Note: the PDK is modified. The flow below ran on ASAP7 with modified .lib files, in which the cells' delays, pin capacitances and power were randomly rescaled. The results are therefore not those of the original ASAP7. The other PDK files (.lef, .gds, wire RC) are unchanged.

===== src/rtl/csr_trap_unit.sv =====
// Trap sequencer: turns commit-time exceptions, interrupts and mret into ordered CSR writes and a fetch redirect.
// Optional feature: define CSR_TRAP_VECTORED_EN to honour vectored mtvec mode for interrupts.
module csr_trap_unit #(
    parameter int XLEN    = 64,
    parameter int CAUSE_W = 6
) (
    input  logic               clk,
    input  logic               reset,
    input  logic               cmt_valid,
    output logic               cmt_ready,
    input  logic [XLEN-1:0]    cmt_pc,
    input  logic               cmt_exc,
    input  logic [CAUSE_W-1:0] cmt_exc_code,
    input  logic [XLEN-1:0]    cmt_tval,
    input  logic               cmt_mret,
    input  logic [XLEN-1:0]    irq_pending,
    input  logic [XLEN-1:0]    mstatus_i,
    input  logic [XLEN-1:0]    mtvec_i,
    input  logic [XLEN-1:0]    mepc_i,
    output logic               csr_we,
    output logic [XLEN-1:0]    mepc_o,
    output logic [XLEN-1:0]    mcause_o,
    output logic [XLEN-1:0]    mtval_o,
    output logic [XLEN-1:0]    mstatus_o,
    output logic [1:0]         priv_o,
    output logic               redirect_valid,
    output logic [XLEN-1:0]    redirect_pc
);

    localparam int         MIE_BIT  = 3;
    localparam int         MPIE_BIT = 7;
    localparam int         MPP_LO   = 11;
    localparam logic [1:0] PRIV_M   = 2'b11;
    localparam logic [1:0] PRIV_U   = 2'b00;

    typedef enum logic [1:0] {
        ST_IDLE,
        ST_TRAP_WR,
        ST_REDIRECT
    } state_t;

    state_t              r_state;
    state_t              w_state_next;
    logic [1:0]          r_priv;
    logic [1:0]          r_priv_next;
    logic [XLEN-1:0]     r_mepc;
    logic [XLEN-1:0]     r_mcause;
    logic [XLEN-1:0]     r_mtval;
    logic [XLEN-1:0]     r_mstatus;
    logic [XLEN-1:0]     r_redirect_pc;

    logic [2:0]          w_irq_sel;
    logic [CAUSE_W-1:0]  w_irq_code;
    logic                w_irq_take;
    logic                w_trap_take;
    logic                w_accept;
    logic [CAUSE_W-1:0]  w_cause_code;
    logic [XLEN-1:0]     w_mcause;
    logic [XLEN-1:0]     w_trap_base;
    logic [XLEN-1:0]     w_trap_target;
    logic [XLEN-1:0]     w_mstatus_trap;
    logic [XLEN-1:0]     w_mstatus_mret;
    logic                w_unused;

    // Only MEI/MSI/MTI are serviced; the remaining pending bits are deliberately ignored.
    assign w_irq_sel = {irq_pending[11], irq_pending[3], irq_pending[7]};
    assign w_unused  = ^{irq_pending, mtvec_i[1:0], cmt_pc[1:0]};

    always_comb begin
        // NOTE: every combinationally driven signal gets a default first so no path leaves it unassigned (no latch).
        w_irq_code = '0;
        if (irq_pending[11])
            w_irq_code = CAUSE_W'(11);
        else if (irq_pending[3])
            w_irq_code = CAUSE_W'(3);
        else if (irq_pending[7])
            w_irq_code = CAUSE_W'(7);
    end

    assign w_irq_take   = cmt_valid & (|w_irq_sel) & (mstatus_i[MIE_BIT] | (r_priv != PRIV_M));
    assign w_trap_take  = w_irq_take | (cmt_valid & cmt_exc);
    assign w_accept     = cmt_valid & cmt_ready & (w_trap_take | cmt_mret);
    assign w_cause_code = w_irq_take ? w_irq_code : cmt_exc_code;
    assign w_mcause     = {w_irq_take, {(XLEN-1-CAUSE_W){1'b0}}, w_cause_code};
    assign w_trap_base  = {mtvec_i[XLEN-1:2], 2'b00};

`ifdef CSR_TRAP_VECTORED_EN
    assign w_trap_target = (w_irq_take && (mtvec_i[1:0] == 2'b01))
                         ? w_trap_base + (XLEN'(w_irq_code) << 2)
                         : w_trap_base;
`else
    assign w_trap_target = w_trap_base;
`endif

    always_comb begin
        w_mstatus_trap                   = mstatus_i;
        w_mstatus_trap[MPIE_BIT]         = mstatus_i[MIE_BIT];
        w_mstatus_trap[MIE_BIT]          = 1'b0;
        w_mstatus_trap[MPP_LO +: 2]      = r_priv;

        w_mstatus_mret                   = mstatus_i;
        w_mstatus_mret[MIE_BIT]          = mstatus_i[MPIE_BIT];
        w_mstatus_mret[MPIE_BIT]         = 1'b1;
        w_mstatus_mret[MPP_LO +: 2]      = PRIV_U;
    end

    always_ff @(posedge clk or posedge reset) begin
        if (reset)
            r_state <= ST_IDLE;
        else
            // NOTE: sequential state uses non-blocking assignment so every flop samples pre-edge values.
            r_state <= w_state_next;
    end

    always_comb begin
        w_state_next   = r_state;
        cmt_ready      = 1'b0;
        csr_we         = 1'b0;
        redirect_valid = 1'b0;
        case (r_state)
            ST_IDLE: begin
                cmt_ready = 1'b1;
                if (w_accept)
                    w_state_next = ST_TRAP_WR;
            end
            ST_TRAP_WR: begin
                csr_we       = 1'b1;
                w_state_next = ST_REDIRECT;
            end
            ST_REDIRECT: begin
                redirect_valid = 1'b1;
                w_state_next   = ST_IDLE;
            end
            default: w_state_next = ST_IDLE;
        endcase
    end

    // Everything the sequence needs is captured at accept, so later input changes cannot disturb it.
    always_ff @(posedge clk or posedge reset) begin
        if (reset) begin
            r_priv        <= PRIV_M;
            r_priv_next   <= PRIV_M;
            r_mepc        <= '0;
            r_mcause      <= '0;
            r_mtval       <= '0;
            r_mstatus     <= '0;
            r_redirect_pc <= '0;
        end else begin
            if (w_accept) begin
                if (w_trap_take) begin
                    r_mepc        <= {cmt_pc[XLEN-1:2], 2'b00};
                    r_mcause      <= w_mcause;
                    r_mtval       <= w_irq_take ? '0 : cmt_tval;
                    r_mstatus     <= w_mstatus_trap;
                    r_priv_next   <= PRIV_M;
                    r_redirect_pc <= w_trap_target;
                end else begin
                    // mret keeps the last written mcause and rewrites mepc with its current value.
                    r_mepc        <= mepc_i;
                    r_mtval       <= '0;
                    r_mstatus     <= w_mstatus_mret;
                    r_priv_next   <= mstatus_i[MPP_LO +: 2];
                    r_redirect_pc <= mepc_i;
                end
            end
            if (r_state == ST_TRAP_WR)
                r_priv <= r_priv_next;
        end
    end

    assign mepc_o      = r_mepc;
    assign mcause_o    = r_mcause;
    assign mtval_o     = r_mtval;
    assign mstatus_o   = r_mstatus;
    assign priv_o      = r_priv;
    assign redirect_pc = r_redirect_pc;

endmodule


===== config.mk =====
export PLATFORM = asap7
export DESIGN_NAME = csr_trap_unit
export DESIGN_NICKNAME = d
export VERILOG_FILES = /design/src/rtl/csr_trap_unit.sv
export SDC_FILE = /design/constraint.sdc
export NUM_CORES = 1
export LEC_CHECK = 0
export BUFFER_PORTS_ARGS = -buffer_cell BUFx2_ASAP7_75t_R
export CORE_UTILIZATION = 35
export CORNER = TC
export DETAILED_ROUTE_END_ITERATION = 12
export PLACE_DENSITY = 0.63
export SYNTH_ARGS = -nofsm -noshare
export SYNTH_HDL_FRONTEND = slang
export SYNTH_SLANG_ARGS = --single-unit
export TC_NLDM_LIB_FILES = /design/modified/asap7sc7p5t_AO_RVT_TT_nldm_211120.lib /design/modified/asap7sc7p5t_INVBUF_RVT_TT_nldm_220122.lib /design/modified/asap7sc7p5t_OA_RVT_TT_nldm_211120.lib /design/modified/asap7sc7p5t_SIMPLE_RVT_TT_nldm_211120.lib /design/modified/asap7sc7p5t_SEQ_RVT_TT_nldm_220123.lib

===== constraint.sdc =====
# times in ps, capacitances in fF
create_clock -name clk -period 2770 [get_ports clk]
set_input_delay 554 -clock clk [delete_from_list [all_inputs] [get_ports clk]]
set_output_delay 554 -clock clk [all_outputs]
set_load 3 [all_outputs]

===== asap7_excerpts/config.mk =====
# From asap7/config.mk (excerpt)
# A value set with ?= is a default, which the design's own settings replace.
export DONT_USE_CELLS          = *x1p*_ASAP7* *xp*_ASAP7*
export DONT_USE_CELLS          += SDF* ICG*
export PLACE_DENSITY ?= 0.60
export MIN_ROUTING_LAYER       ?= M2
export MIN_CLK_ROUTING_LAYER   ?= M4
export MAX_ROUTING_LAYER       ?= M7

===== asap7_excerpts/tech.lef =====
# From asap7/lef/asap7_tech_1x_201209.lef (excerpt)
LAYER M2
  TYPE ROUTING ;
  DIRECTION HORIZONTAL ;
  WIDTH 0.018 ;
  PITCH 0.045 0.036 ;
END M2
LAYER M3
  TYPE ROUTING ;
  DIRECTION VERTICAL ;
  PITCH 0.036 ;
  WIDTH 0.018 ;
END M3
LAYER M4
  TYPE ROUTING ;
  DIRECTION HORIZONTAL ;
  PITCH 0.048 ;
  WIDTH 0.024 ;
END M4
LAYER M5
  TYPE ROUTING ;
  DIRECTION VERTICAL ;
  PITCH 0.048 ;
  WIDTH 0.024 ;
END M5
LAYER M6
  TYPE ROUTING ;
  DIRECTION HORIZONTAL ;
  PITCH 0.064 ;
  WIDTH 0.032 ;
END M6
LAYER M7
  TYPE ROUTING ;
  DIRECTION VERTICAL ;
  PITCH 0.064 ;
  WIDTH 0.032 ;
  TYPE ROUTING ;
  DIRECTION VERTICAL ;
END M7
# From asap7/lef/asap7sc7p5t_28_R_1x_220121a.lef (excerpt)
SITE asap7sc7p5t
  CLASS CORE ;
  SIZE 0.054 BY 0.270 ;
END asap7sc7p5t

===== asap7_excerpts/setRC.tcl =====
# From asap7/setRC.tcl (excerpt)
# kohm/um and fF/um, for estimates until the routed wires are extracted.
set_layer_rc -layer M2 -resistance 4.62311E-02 -capacitance 1.84542E-01
set_layer_rc -layer M3 -resistance 3.63251E-02 -capacitance 1.53955E-01
set_layer_rc -layer M4 -resistance 2.03083E-02 -capacitance 1.89434E-01
set_layer_rc -layer M5 -resistance 1.93005E-02 -capacitance 1.71593E-01
set_layer_rc -layer M6 -resistance 1.18619E-02 -capacitance 1.76146E-01
set_layer_rc -layer M7 -resistance 1.25311E-02 -capacitance 1.47030E-01
set_wire_rc -signal -resistance 3.23151E-02 -capacitance 1.73323E-01
set_wire_rc -clock -resistance 5.13971E-02 -capacitance 1.44549E-01

===== asap7_excerpts/modified/cells.lib =====
/* Modified .lib (not the original ASAP7 values) */
/* Excerpt of the modified library that the flow read. Cells: for some kinds of gate, the type with
   the most instances after synthesis (run 1). It also covers part of the worst setup path after
   layout (run 1). Delay tables are given for some arcs of that path, cut to the rows and columns
   near its slews and loads. Where several tables fit an arc's edges, the slowest sets its delay;
   tables that set no delay on this path are left out. The other tables are samples, cut to their
   first index points. Units and nominal conditions, the same in each file, are given once.
   Everything else is left out. */
/* /design/modified/asap7sc7p5t_AO_RVT_TT_nldm_211120.lib (modified) */
library (asap7sc7p5t_AO_RVT_TT_nldm_211120) {
  delay_model : table_lookup;
  capacitive_load_unit (1,ff);
  leakage_power_unit : "1pW";
  time_unit : "1ps";
  voltage_unit : "1V";
  nom_voltage : 0.7;
  lu_table_template (delay_template_7x7_x1) {
    variable_1 : input_net_transition;
    variable_2 : total_output_net_capacitance;
  }
  cell (AO21x1_ASAP7_75t_R) {
    area : 0.08748;
    leakage_power () {
      value : 129.826;
    }
    pin (Y) {
      direction : output;
      function : "(A1 * A2) + (B)";
      timing () {
        related_pin : "A1";
        timing_sense : positive_unate;
        timing_type : combinational;
        cell_rise (delay_template_7x7_x1) {
          index_1 ("5, 10, 20");
          index_2 ("0.72, 1.44, 2.88");
          values ( \
            "15.9871, 19.1249, 24.8267", \
            "17.0494, 20.1857, 25.8823", \
            "19.0007, 22.1403, 27.8485" \
          );
        }
      }
    }
    pin (A1) {
      direction : input;
      capacitance : 0.556025;
    }
    pin (A2) {
      direction : input;
      capacitance : 0.57002;
    }
    pin (B) {
      direction : input;
      capacitance : 0.570737;
    }
  }
}
/* /design/modified/asap7sc7p5t_INVBUF_RVT_TT_nldm_220122.lib (modified) */
library (asap7sc7p5t_INVBUF_RVT_TT_nldm_211120) {
  lu_table_template (delay_template_7x7_x1) {
    variable_1 : input_net_transition;
    variable_2 : total_output_net_capacitance;
  }
  power_lut_template (power_template_7x7_x1) {
    variable_1 : input_transition_time;
    variable_2 : total_output_net_capacitance;
  }
  cell (BUFx24_ASAP7_75t_R) {
    area : 0.4374;
    pin (Y) {
      direction : output;
      function : "A";
      timing () {
        related_pin : "A";
        timing_sense : positive_unate;
        timing_type : combinational;
        cell_rise (delay_template_7x7_x1) {
          index_1 ("80, 160");
          index_2 ("46.08, 92.16");
          values ( \
            "53.0982, 63.4688", \
            "66.7396, 77.2634" \
          );
        }
      }
    }
    pin (A) {
      direction : input;
      capacitance : 2.89082;
    }
  }
  cell (BUFx2_ASAP7_75t_R) {
    area : 0.0729;
    leakage_power () {
      value : 181.447;
    }
    pin (Y) {
      direction : output;
      function : "A";
      timing () {
        related_pin : "A";
        timing_sense : positive_unate;
        timing_type : combinational;
        cell_rise (delay_template_7x7_x1) {
          index_1 ("5, 10, 20");
          index_2 ("5.76, 11.52");
          values ( \
            "26.8069, 38.4991", \
            "28.6647, 40.2873", \
            "31.8505, 43.4703" \
          );
        }
      }
    }
    pin (A) {
      direction : input;
      capacitance : 0.657163;
    }
  }
  cell (BUFx6f_ASAP7_75t_R) {
    area : 0.1458;
    pin (Y) {
      direction : output;
      function : "A";
      timing () {
        related_pin : "A";
        timing_sense : positive_unate;
        timing_type : combinational;
        cell_rise (delay_template_7x7_x1) {
          index_1 ("80, 160");
          index_2 ("46.08, 92.16");
          values ( \
            "62.589, 93.7117", \
            "72.0554, 103.232" \
          );
        }
      }
    }
    pin (A) {
      direction : input;
      capacitance : 1.47953;
    }
  }
  cell (INVx1_ASAP7_75t_R) {
    area : 0.04374;
    leakage_power () {
      value : 56.2747;
    }
    pin (Y) {
      direction : output;
      function : "!A";
      internal_power () {
        related_pin : "A";
        rise_power (power_template_7x7_x1) {
          index_1 ("5, 10, 20");
          index_2 ("0.72, 1.44");
          values ( \
            "0.12036, 0.123509", \
            "0.115075, 0.118046", \
            "0.113221, 0.115099" \
          );
        }
      }
    }
    pin (A) {
      direction : input;
      capacitance : 0.545537;
    }
  }
  cell (INVx4_ASAP7_75t_R) {
    area : 0.08748;
    pin (Y) {
      direction : output;
      function : "!A";
      timing () {
        related_pin : "A";
        timing_sense : negative_unate;
        timing_type : combinational;
        cell_rise (delay_template_7x7_x1) {
          index_1 ("80, 160");
          index_2 ("23.04, 46.08, 92.16");
          values ( \
            "54.5987, 78.5862, 124.957", \
            "74.992, 107.045, 155.91" \
          );
        }
      }
    }
    pin (A) {
      direction : input;
      capacitance : 2.05608;
    }
  }
}
/* /design/modified/asap7sc7p5t_OA_RVT_TT_nldm_211120.lib (modified) */
library (asap7sc7p5t_OA_RVT_TT_nldm_211120) {
  lu_table_template (delay_template_7x7_x1) {
    variable_1 : input_net_transition;
    variable_2 : total_output_net_capacitance;
  }
  power_lut_template (power_template_7x7_x1) {
    variable_1 : input_transition_time;
    variable_2 : total_output_net_capacitance;
  }
  cell (OA222x2_ASAP7_75t_R) {
    area : 0.17496;
    leakage_power () {
      value : 277.32;
    }
    pin (Y) {
      direction : output;
      function : "(A1 * B1 * C1) + (A1 * B1 * C2) + (A1 * B2 * C1) + (A1 * B2 * C2) + (A2 * B1 * C1) + (A2 * B1 * C2) + (A2 * B2 * C1) + (A2 * B2 * C2)";
      timing () {
        related_pin : "C2";
        timing_sense : positive_unate;
        timing_type : combinational;
        when : "(!A1 * A2 * !B1 * B2 * !C1)";
        cell_rise (delay_template_7x7_x1) {
          index_1 ("80, 160, 320");
          index_2 ("1.44, 2.88");
          values ( \
            "52.4361, 57.5044", \
            "62.239, 67.523", \
            "76.4622, 82.1666" \
          );
        }
      }
      internal_power () {
        related_pin : "C2";
        when : "(!A1 * A2 * !B1 * B2 * !C1)";
        rise_power (power_template_7x7_x1) {
          index_1 ("5, 10");
          index_2 ("1.44, 2.88");
          values ( \
            "0.134289, 0.137147", \
            "0.134096, 0.136202" \
          );
        }
      }
    }
    pin (A1) {
      direction : input;
      capacitance : 0.636197;
    }
    pin (A2) {
      direction : input;
      capacitance : 0.589064;
    }
    pin (B1) {
      direction : input;
      capacitance : 0.588165;
    }
    pin (B2) {
      direction : input;
      capacitance : 0.538825;
    }
    pin (C1) {
      direction : input;
      capacitance : 0.592361;
    }
    pin (C2) {
      direction : input;
      capacitance : 0.556402;
    }
  }
  cell (OAI21x1_ASAP7_75t_R) {
    area : 0.11664;
    pin (Y) {
      direction : output;
      function : "(!A1 * !A2) + (!B)";
      timing () {
        related_pin : "B";
        timing_sense : negative_unate;
        timing_type : combinational;
        when : "(!A1 * A2)";
        cell_fall (delay_template_7x7_x1) {
          index_1 ("20, 40, 80, 160");
          index_2 ("0.72, 1.44, 2.88");
          values ( \
            "13.784, 16.657, 21.504", \
            "17.7361, 21.5823, 27.8194", \
            "22.9253, 28.1276, 36.6105", \
            "29.7169, 36.6015, 47.854" \
          );
        }
      }
    }
    pin (A1) {
      direction : input;
      capacitance : 1.20139;
    }
    pin (A2) {
      direction : input;
      capacitance : 1.0287;
    }
    pin (B) {
      direction : input;
      capacitance : 1.35075;
    }
  }
}
/* /design/modified/asap7sc7p5t_SIMPLE_RVT_TT_nldm_211120.lib (modified) */
library (asap7sc7p5t_SIMPLE_RVT_TT_nldm_211120) {
  lu_table_template (delay_template_7x7_x1) {
    variable_1 : input_net_transition;
    variable_2 : total_output_net_capacitance;
  }
  cell (AND3x1_ASAP7_75t_R) {
    area : 0.08748;
    leakage_power () {
      value : 103.783;
    }
    pin (Y) {
      direction : output;
      function : "(A * B * C)";
    }
    pin (A) {
      direction : input;
      capacitance : 0.672321;
    }
    pin (B) {
      direction : input;
      capacitance : 0.630437;
    }
    pin (C) {
      direction : input;
      capacitance : 0.629611;
    }
  }
  cell (AND3x2_ASAP7_75t_R) {
    area : 0.10206;
    pin (Y) {
      direction : output;
      function : "(A * B * C)";
      timing () {
        related_pin : "C";
        timing_sense : positive_unate;
        timing_type : combinational;
        cell_rise (delay_template_7x7_x1) {
          index_1 ("10, 20, 40");
          index_2 ("5.76, 11.52, 23.04");
          values ( \
            "47.2339, 61.5353, 88.5038", \
            "49.2794, 63.5704, 90.5361", \
            "53.0381, 67.3638, 94.3405" \
          );
        }
      }
    }
    pin (A) {
      direction : input;
      capacitance : 0.673122;
    }
    pin (B) {
      direction : input;
      capacitance : 0.627918;
    }
    pin (C) {
      direction : input;
      capacitance : 0.66589;
    }
  }
  cell (NAND2x1_ASAP7_75t_R) {
    area : 0.08748;
    leakage_power () {
      value : 67.5143;
    }
    pin (Y) {
      direction : output;
      function : "(!A) + (!B)";
      timing () {
        related_pin : "A";
        timing_sense : negative_unate;
        timing_type : combinational;
        cell_rise (delay_template_7x7_x1) {
          index_1 ("5, 10, 20");
          index_2 ("0.72, 1.44, 2.88");
          values ( \
            "10.5846, 13.6081, 19.5053", \
            "12.3343, 15.4571, 21.3345", \
            "16.0657, 19.1296, 25.0799" \
          );
        }
      }
    }
    pin (A) {
      direction : input;
      capacitance : 1.12881;
    }
    pin (B) {
      direction : input;
      capacitance : 1.12898;
    }
  }
  cell (NOR2x1_ASAP7_75t_R) {
    area : 0.08748;
    leakage_power () {
      value : 91.9103;
    }
    pin (Y) {
      direction : output;
      function : "(!A * !B)";
      timing () {
        related_pin : "A";
        timing_sense : negative_unate;
        timing_type : combinational;
        cell_rise (delay_template_7x7_x1) {
          index_1 ("5, 10");
          index_2 ("0.72, 1.44");
          values ( \
            "7.59685, 9.89336", \
            "8.8276, 11.1422" \
          );
        }
      }
    }
    pin (A) {
      direction : input;
      capacitance : 1.24169;
    }
    pin (B) {
      direction : input;
      capacitance : 1.2613;
    }
  }
  cell (OR2x2_ASAP7_75t_R) {
    area : 0.08748;
    leakage_power () {
      value : 109.636;
    }
    pin (Y) {
      direction : output;
      function : "(A) + (B)";
      timing () {
        related_pin : "A";
        timing_sense : positive_unate;
        timing_type : combinational;
        cell_rise (delay_template_7x7_x1) {
          index_1 ("5, 10, 20");
          index_2 ("1.44, 2.88, 5.76");
          values ( \
            "23.1757, 27.4016, 34.9613", \
            "25.3855, 29.6314, 37.1945", \
            "29.6035, 33.7946, 41.3546" \
          );
        }
      }
    }
    pin (A) {
      direction : input;
      capacitance : 0.577657;
    }
    pin (B) {
      direction : input;
      capacitance : 0.593671;
    }
  }
  cell (TIEHIx1_ASAP7_75t_R) {
    area : 0.04374;
    leakage_power () {
      value : 0.771613;
    }
    pin (H) {
      direction : output;
      function : "1";
    }
  }
}
/* /design/modified/asap7sc7p5t_SEQ_RVT_TT_nldm_220123.lib (modified) */
library (asap7sc7p5t_SEQ_RVT_TT_nldm_220123) {
  lu_table_template (delay_template_7x7) {
    variable_1 : input_net_transition;
    variable_2 : total_output_net_capacitance;
  }
  power_lut_template (passive_power_template_7x1) {
    variable_1 : input_transition_time;
  }
  cell (DFFASRHQNx1_ASAP7_75t_R) {
    area : 0.37908;
    leakage_power () {
      value : 259.7;
    }
    pin (QN) {
      direction : output;
      function : "IQN";
      timing () {
        related_pin : "CLK";
        timing_sense : non_unate;
        timing_type : rising_edge;
        cell_rise (delay_template_7x7) {
          index_1 ("5, 10, 20");
          index_2 ("0.72, 1.44");
          values ( \
            "69.2361, 76.238", \
            "71.5644, 78.5641", \
            "76.0942, 83.1172" \
          );
        }
      }
    }
    pin (CLK) {
      direction : input;
      capacitance : 0.467528;
      internal_power () {
        when : "(!D * !RESETN * !SETN * !QN)";
        rise_power (passive_power_template_7x1) {
          index_1 ("5, 10, 20");
          values ( \
            "0.248323, 0.24562, 0.241082" \
          );
        }
      }
    }
    pin (D) {
      direction : input;
      capacitance : 0.567296;
    }
    pin (RESETN) {
      direction : input;
      capacitance : 0.747188;
    }
    pin (SETN) {
      direction : input;
      capacitance : 1.09024;
    }
    ff (IQN,IQNN) {
      clear : "!SETN";
      clocked_on : "CLK";
      next_state : "!D";
      preset : "!RESETN";
    }
  }
}

# results with the modified .lib
* Yosys cells after proc, flatten, opt, wreduce, memory -nomap -nowiden
Cells that the tools add are included.
Widths: inputs -> output; s select.
** Word-level totals
- Input port bits :: 395
- Word-level logic and storage cells :: 38
- Bits in registers :: 269
- Output and inout bits :: 325
** Cells by class
- Mux-type cells :: 15
- Bitwise gates (word level) :: 8
- Reduce and logical (&&, ||, !) cells :: 3
- Equal/unequal tests :: 4
** Operators by type and width (number)
- $mux 64 :: 4
- $mux 13 :: 1
- $mux 3 :: 2
- $mux 6 :: 1
- $and 1x1->1 :: 5
- $mux 2 :: 2
- $mux 4 :: 1
- $ne 2x2->1 const B :: 2
- $pmux 2 s2 :: 1
- $mux 1 :: 3
- $or 1x1->1 :: 3
- $reduce_or 3->1 :: 1
- $eq 2x1->1 const B :: 1
- $eq 2x2->1 const B :: 1
- $logic_not 2->1 :: 1
- $reduce_and 2->1 :: 1

* Logic depth before layout (Yosys ltp)
Gate-level depths: netlist (run 1).
- Depth after elaboration :: 8
- Mapped depth :: 7
- Gate-level depth less buffers :: 5

* Least setup slack after synthesis (run 1)
Ideal clock, no wire load.
- Path type :: input-to-reg
- From :: input mstatus_i[3]
- To :: register r_mepc[42] (netlist: mepc_o[42])
- Setup time :: 29.9 ps
- Required time :: 2740.1 ps
- Arrival :: 757.4 ps
- Stages on the path :: 5
- Setup slack :: 1982.7 ps
- Cell sequence :: OA33x2 > OAI21x1 > BUFx3 > BUFx2 > OA222x2
** Between the ends
- Longest elaborated chain between the ends :: 5
- Elaborated cells between the ends (all ways) :: 6
- Classes of those cells :: mux: 1; bitwise: 5
** Ends and longest elaborated chain
- start: declaration :: RTL line 17 : input logic [XLEN-1:0] mstatus_i,
- $or 1x1->1 * :: RTL line 80 : assign w_irq_take = cmt_valid & (|w_irq_sel) & (mstatus_i[MIE_BIT] | (r_priv != PRIV_M));
- $and 1x1->1 * :: RTL line 80
- $or 1x1->1 * :: RTL line 81 : assign w_trap_take = w_irq_take | (cmt_valid & cmt_exc);
- $or 1x1->1 :: RTL line 82 : assign w_accept = cmt_valid & cmt_ready & (w_trap_take | cmt_mret);
- $and 1x1->1 :: RTL line 82
- end signal: assignment :: RTL line 151 : r_mepc <= {cmt_pc[XLEN-1:2], 2'b00};
- end signal: assignment :: RTL line 159 : r_mepc <= mepc_i;
- end: declaration :: RTL line 46 : logic [XLEN-1:0] r_mepc;
Mark *: on every way between the ends. The rest lies on a longest branch, timed or not.
A chain may end at the register's enable or synchronous reset.

* Worst setup path after layout (run 1)
- From :: input cmt_valid
- To :: register r_redirect_pc[20] (netlist: redirect_pc[20])
** Between the ends
- Longest elaborated chain between the ends :: 5
- Elaborated cells between the ends (all ways) :: 8
- Classes of those cells :: mux: 1; bitwise: 7
** Ends and longest elaborated chain
- start: declaration :: RTL line 9 : input logic cmt_valid,
- $and 1x1->1 (2 in a row) :: RTL line 80
- $or 1x1->1 :: RTL line 81
- $or 1x1->1 :: RTL line 82
- $and 1x1->1 :: RTL line 82
- end signal: assignment :: RTL line 156 : r_redirect_pc <= w_trap_target;
- end signal: assignment :: RTL line 163 : r_redirect_pc <= mepc_i;
- end: declaration :: RTL line 50 : logic [XLEN-1:0] r_redirect_pc;
Parallel ways exist; a longest one is shown, timed or not.

* Cells and area after synthesis (run 1), for the excerpt's cell types
** Cells by type
- INVx1 :: number 271, area 11.854 µm²
- DFFASRHQNx1 :: number 267, area 101.214 µm²
- BUFx2 :: number 115, area 8.384 µm²
- OR2x2 :: number 106, area 9.273 µm²
- OA222x2 :: number 80, area 13.997 µm²
- AND3x1 :: number 66, area 5.774 µm²
- AO21x1 :: number 64, area 5.599 µm²
- NAND2x1 :: number 53, area 4.636 µm²
- BUFx6f :: number 13, area 1.895 µm²
- NOR2x1 :: number 4, area 0.350 µm²
- OAI21x1 :: number 2, area 0.233 µm²
- AND3x2 :: number 1, area 0.102 µm²
- TIEHIx1 :: number 1, area 0.044 µm²
- types not in the excerpt (13) :: number 141, area 15.440 µm²
- all cells :: number 1184, area 178.795 µm²

* Worst setup path after layout (run 1), arc by arc
With extracted wires. A load is pins plus wire; the timer also models wire resistance, so a delay can differ from the table's value at that load.
** Launch
- Path type :: input-to-reg
- Input arrival :: 554.0 ps
** Arc by arc
- BUFx2 :: timing arc A to Y, transitions rise to rise, input wire delay 0.3 ps, input slew 0.8 ps, load 6.72 fF, cell delay 26.5 ps
- AND3x2 :: timing arc C to Y, transitions rise to rise, input wire delay 0.4 ps, input slew 35.4 ps, load 6.54 fF, cell delay 53.4 ps
- OAI21x1 :: timing arc B to Y, transitions rise to fall, input wire delay 1.5 ps, input slew 45.4 ps, load 1.53 fF, cell delay 22.9 ps
- BUFx10 :: timing arc A to Y, transitions fall to fall, input wire delay 0.1 ps, input slew 25.2 ps, load 6.94 fF, cell delay 29.5 ps
- BUFx24 :: timing arc A to Y, transitions fall to fall, input wire delay 1.5 ps, input slew 13.7 ps, load 96.05 fF, cell delay 31.3 ps
- INVx4 :: timing arc A to Y, transitions fall to rise, input wire delay 24.8 ps, input slew 95.0 ps, load 48.87 fF, cell delay 79.0 ps
- BUFx6f :: timing arc A to Y, transitions rise to rise, input wire delay 7.0 ps, input slew 136.5 ps, load 54.25 fF, cell delay 54.9 ps
- BUFx24 :: timing arc A to Y, transitions rise to rise, input wire delay 41.2 ps, input slew 153.7 ps, load 64.63 fF, cell delay 59.1 ps
- OA222x2 :: timing arc C2 to Y, transitions rise to rise, input wire delay 62.1 ps, input slew 197.0 ps, load 0.62 fF, cell delay 62.5 ps
** End of the path
- Arrival :: 1111.7 ps
- Required time :: 2826.5 ps
- Setup slack :: 1714.8 ps

# results with the modified .lib
==> results of run 1 <==
[placed cells by master, fill, tap and decap left out, types with 2 or more instances in the layout]
cell type,Yosys,final
OAI21x1,2,2
BUFx3,5,4
TIELOx1,1,57
OR3x1,4,4
OA222x2,80,80
BUFx10,0,2
AO32x1,5,5
OA21x2,68,68
NAND2x1,53,53
AO21x1,64,64
OR2x2,106,106
BUFx8,0,6
AND2x2,3,3
INVx1,271,269
OAI22x1,4,4
BUFx2,115,597
NOR2x1,4,4
AND3x1,66,66
DFFASRHQNx1,267,267
BUFx6f,13,5
BUFx16f,0,12
BUFx24,0,5
OA211x2,44,44
TIEHIx1,1,267
INVx4,0,2
OA22x2,2,2
[final timing paths]
path / startpoint / endpoint / slack, ps / cells after the start
worst max-delay path: cmt_valid / redirect_pc[20]$_DFFE_PP0P_ / 1715 / 9
worst min-delay path: mstatus_o[3]$_DFFE_PP0P_ / mstatus_o[3]$_DFFE_PP0P_ / 77 / 1
worst max register to register: r_state[0]$_DFFE_PP0P_ / redirect_pc[20]$_DFFE_PP0P_ / 2094 / 8
worst min register to register: mstatus_o[3]$_DFFE_PP0P_ / mstatus_o[3]$_DFFE_PP0P_ / 77 / 1
max in group asynchronous: reset / mepc_o[3]$_DFFE_PP0P_ / 2030 / 5
min in group asynchronous: reset / mstatus_o[26]$_DFFE_PP0P_ / 472 / 2
[where the power goes]
group	leakage (nW)	internal, mW	total (mW)	switching [mW]
registers	42.7	0.136	0.148	0.0123
logic	133	0.0567	0.155	0.0982
clock network	11.9	0.0254	0.0682	0.0428
total	188	0.218	0.372	0.153
[critical path, cell delays in order]
cell	delay, ps
BUFx2	26
AND3x2	53
OAI21x1	23
BUFx10	29
BUFx24	31
INVx4	79
BUFx6f	55
BUFx24	59
OA222x2	62
[state kept, by name, summed over array words and instances, names as in the netlist]
name / flops
mcause_o: 7
mepc_o: 64
mstatus_o: 64
mtval_o: 64
priv_o: 2
r_priv_next: 2
r_state: 2
redirect_pc: 62
[per-layer routing]
metal	wire length, microns	vias to the layer above	part of all wire [%]	GRT usage (%)
M3	2145	1231	41	17.44
M1	-	5093	-	-
M5	511	2	9.7	5.568
M7	0	-	0	0
M2	1762	7591	33	21.44
M6	0	0	0	0
M4	853	418	16	6.627
[stage by stage]
step / utilization, % / total power [mW]
CTS: 46.93 / 0.3730
detailed placement: 45.67 / 0.3053
global route: 47.36 / 0.3856
finish: 47.36 / 0.3717
floorplan: - / 0.2608
global placement: 45.67 / 0.3045
[cell type report]
type / instances / area (sq um) / area share, %
tie cells: 324 / 14.17 / 5.915
flip-flops and latches: 267 / 101.2 / 42.25
inverters: 271 / 11.94 / 4.984
well taps: 166 / 4.841 / 2.020
multi-input cells: 508 / 54.43 / 22.72
clock buffers: 22 / 5.482 / 2.288
clock inverters: 3 / 0.8894 / 0.3712
repair buffers: 609 / 46.61 / 19.46
[cells by family after synthesis]
logic type | synth area share (%)
buffers and inverters | 12.90
AO/OA/AOI/OAI | 18.74
flip-flops | 56.61
AND/OR/NAND/NOR | 11.70
other | 0.04893
==> impl_metrics.toml, run 1 <==
[status]
status = "finished, violations left"
violations = "max-slew violations"

[finish]
nets = 2391
area_delta_synth_final_pct = 34.00
drive_gt1_share_pct = 47.01
fillerInstances = 2583
final_cell_count_no_fill = 2170
num_antenna_cells = 0
design_area_sq_um = 239.6

[detailed_routing]
ant_nets = 0
via_per_inst = 6.606
routed_wirelength_microns = 5272
num_vias = 14340
drt_iter0_markers = 348
drt-pass1-iter-count = 4
wl_per_cell_microns = 2.429
drc_errors = 0

[worst_setup_path]
cp-start-kind = "primary input"
crit_path_max_fanout = 90
required_ps = 2827
critical_path_arrival_ps = 1112
crit_type = "in -> reg"
cp-end-kind = "register"

[synth]
yosysTopAreaCell = "DFFASRHQNx1"
synth_cell_types = 26
avgSynthCellArea_sq_um = 0.1510
yosysTopAreaCellShare_pct = 56.61
synth_area_sq_um = 178.8
synthTopCellsByCount = "INVx1 (271), DFFASRHQNx1 (267), BUFx2 (115), OR2x2 (106), OA222x2 (80)"
syn_inst = 1184
synthTopCellsByArea = "DFFASRHQNx1 (57%), OA222x2 (7.8%), INVx1 (6.6%), OR2x2 (5.2%), BUFx2 (4.7%)"
ys_seq_area_share_pct = 56.61
yosysWarnings = 1
synth_flop_cell = "DFFASRHQNx1"
yosysMostFrequentCell = "INVx1"
ys_ff_latch = 267
synthArstFlopShare_pct = 100.0

[power]
p_leak_nw = 187.7
vdd_drop_max_mv = 0.5201
power_density_mw_per_mm2 = 1552

[sta]
period_share_pct = 38.09
fmax_mhz = 947.7
fin_crit_ps = 1055
setup_tns_ps = 0
holdWs_ps = 76.79
setup_viol = 0
finalHoldViolCount = 0
finalMaxSlewViolations = 90
tightestPinTransition_ps = 379.9
skew_ps = 6.983
rsz0062_at_grt = "false"
setup_ws_ps = 1715
relSlewSlack_pct = -18.72

[floorplan]
die_w_microns = 24.60
num_rows = 83
coreArea_sq_um = 505.8
dieArea_sq_um = 605.2
die_h_microns = 24.60
start_util_pct = 35.35
io_pins = 720

[clock_network]
clock_sinks = 267
cts_root_buffer = "BUFx8"
insertion_delay_ps = 88
h-tree-depth = 1
clockBufferDepth = 3
cts_hold_buf = 0
cts_tree = "built"
cts_buffers = 15
cts_resized = 0
cts_setup_buffers = 0
cts.reportedPaths.clkPinSlew_ps = 19

[min_path]
min_path_type = "reg -> reg"

[global_route]
grt_max_degree = 174
grt_util_all_layers_pct = 10.17
grt_pass1_wl_microns = 7805
grt_overflow = 0
grt_pass1_vias = 13260

[run]
maxCapViolCount = 0

[place]
io_buffers = 597
dpl_cell_area_sq_um = 231.0
post-place-ws_ps = 1646
gp_congestion = 0.5863
dpl.hpwl_microns = 3923
place_inst = 2140
No activity file was read; power rests on OpenSTA's default activity.
==> inputs of run 2 (changes only) <==
clock period = 1090 ps   (was 2770 ps; I/O delays follow)
# results with the modified .lib
==> run 2 against run 1 <==
The flow now finishes without violations. Combinational power grew to 2.5 times the previous value. Hold slack improved by 0.76 ps. Critical path type unchanged. Flip-flop and latch count unchanged. Utilization is 0.30 points lower.
==> impl_metrics.toml, run 2 (synthesized netlist as in run 1, its figures left out) <==
[clock_network]
cts_buffers = 15
cts_resized = 0
clock_sinks = 267
insertion_delay_ps = 87
cts.reportedPaths.clkPinSlew_ps = 23
clockBufferDepth = 3
h-tree-depth = 1
cts_hold_buf = 0
cts_tree = "built"
cts_root_buffer = "BUFx8"
cts_setup_buffers = 0

[finish]
regArea_sq_um = 101.2
layout_commonest_cell = "BUFx2"
final_cell_count_no_fill = 2166
fillerInstances = 2625
drive_gt1_share_pct = 46.80
area_delta_synth_final_pct = 33.14
num_antenna_cells = 0
multi_input_area_sq_um = 54.43
design_area_sq_um = 238.0
nets = 2387
mostFrequentLayoutCells = "BUFx2 (597), INVx1 (271), DFFASRHQNx1 (267), TIEHIx1 (267), OR2x2 (106)"

[detailed_routing]
routed_wirelength_microns = 5220
wl_per_cell_microns = 2.410
drt-pass1-iter-count = 4
route.m3.wl_microns = 2142
drc_errors = 0
via_per_inst = 6.564
wl_m2_microns = 1681
ant_nets = 0
drt_iter0_markers = 318
num_vias = 14220
m4WireLength_microns = 881

[status]
status = "complete, no violations"

[place]
gp_congestion = 0.5993
io_buffers = 597
place_inst = 2139
dpl.hpwl_microns = 3887
dpl_cell_area_sq_um = 231.0

[min_path]
min_path_type = "reg -> reg"

[global_route]
grt_pass1_vias = 13210
grt_overflow = 0
grt_util_all_layers_pct = 10.03
grt_pass1_wl_microns = 7726
grt_max_degree = 173

[power]
power_density_mw_per_mm2 = 3946
p_leak_nw = 184.4
vdd_drop_max_mv = 1.473
finalPower_mw = 0.9393

[run]
maxCapViolCount = 0

[sta]
relSlewSlack_pct = 4.527
skew_ps = 6.312
tightestPinTransition_ps = 305.5
finalMaxSlewViolations = 0
holdWs_ps = 77.55
fmax_mhz = 1798
finalHoldViolCount = 0
period_share_pct = 51.03
setup_viol = 0
fin_crit_ps = 556.3
rsz0062_at_grt = "false"
setup_tns_ps = 0

[worst_setup_path]
crit_type = "in -> reg"
required_ps = 1150
cp_slowest_cell = "BUFx24"
crit_path_max_fanout = 89
critical_path_arrival_ps = 616
critical_path.cell_chain = "BUFx2 > OA33x2 > OAI21x1 > BUFx10 > BUFx24 > OR2x2 > OA21x2"
cp-start-kind = "primary input"
cpPeakStageDelay_ps = 61
cp-end-kind = "register"

[floorplan]
start_util_pct = 35.35
die_h_microns = 24.60
num_rows = 83
dieArea_sq_um = 605.2
io_pins = 720
coreArea_sq_um = 505.8
die_w_microns = 24.60
## run 2: changes by cell type in the layout (fill, tap and decap cells not counted), sizes merged
cell	change
INV	+5
CKINVDC	-1
BUF	-8
## run 2: cell type report
type / instances / share of cell area, %
inverters: 271 / 5.041
repair buffers: 605 / 19.02
clock inverters: 7 / 0.3920
well taps: 166 / 2.033
tie cells: 324 / 5.953
multi-input cells: 508 / 22.86
clock buffers: 18 / 2.180
flip-flops and latches: 267 / 42.52
## run 2: per-stage QoR
| step | util, % | setup slack (ps) |
|---|---|---|
| detailed placement | 45.68 | 448.6 |
| global route | 47.06 | 537.4 |
| floorplan | - | 309.4 |
| global placement | 45.68 | 452.0 |
| finish | 47.06 | 533.7 |
| CTS | 46.89 | 551.0 |
## run 2: worst paths after layout
check / start / to / slack (ps) / cells past startpoint
worst max-delay path: mstatus_i[3] / mstatus_o[47]$_DFFE_PP0P_ / 534 / 7
worst min-delay path: mepc_o[0]$_DFFE_PP0P_ / mepc_o[0]$_DFFE_PP0P_ / 78 / 1
worst max register to register: priv_o[0]$_DFFE_PP1P_ / mstatus_o[47]$_DFFE_PP0P_ / 581 / 6
worst min register to register: mepc_o[0]$_DFFE_PP0P_ / mepc_o[0]$_DFFE_PP0P_ / 78 / 1
max in group asynchronous: reset / r_priv_next[0]$_DFFE_PP1P_ / 661 / 4
min in group asynchronous: reset / mstatus_o[34]$_DFFE_PP0P_ / 125 / 2
## run 2: per-layer routing
metal / part of all wire, % / track usage (%)
M2: 32 / 20.65
M6: 0 / 0
M5: 9.8 / 5.707
M7: 0 / 0
M3: 41 / 17.37
M4: 17 / 6.607
## run 2: where the power goes
part / switching, mW / internal, mW
combinational: 0.248 / 0.142
clock: 0.109 / 0.0633
sequential: 0.0310 / 0.346
total: 0.388 / 0.551
## run 2: worst max-delay path, delay by kind of cell
family | cells | cell delay, ps
buffers and inverters | 3 | 123
AO/OA/AOI/OAI | 3 | 119
AND/OR/NAND/NOR | 1 | 56
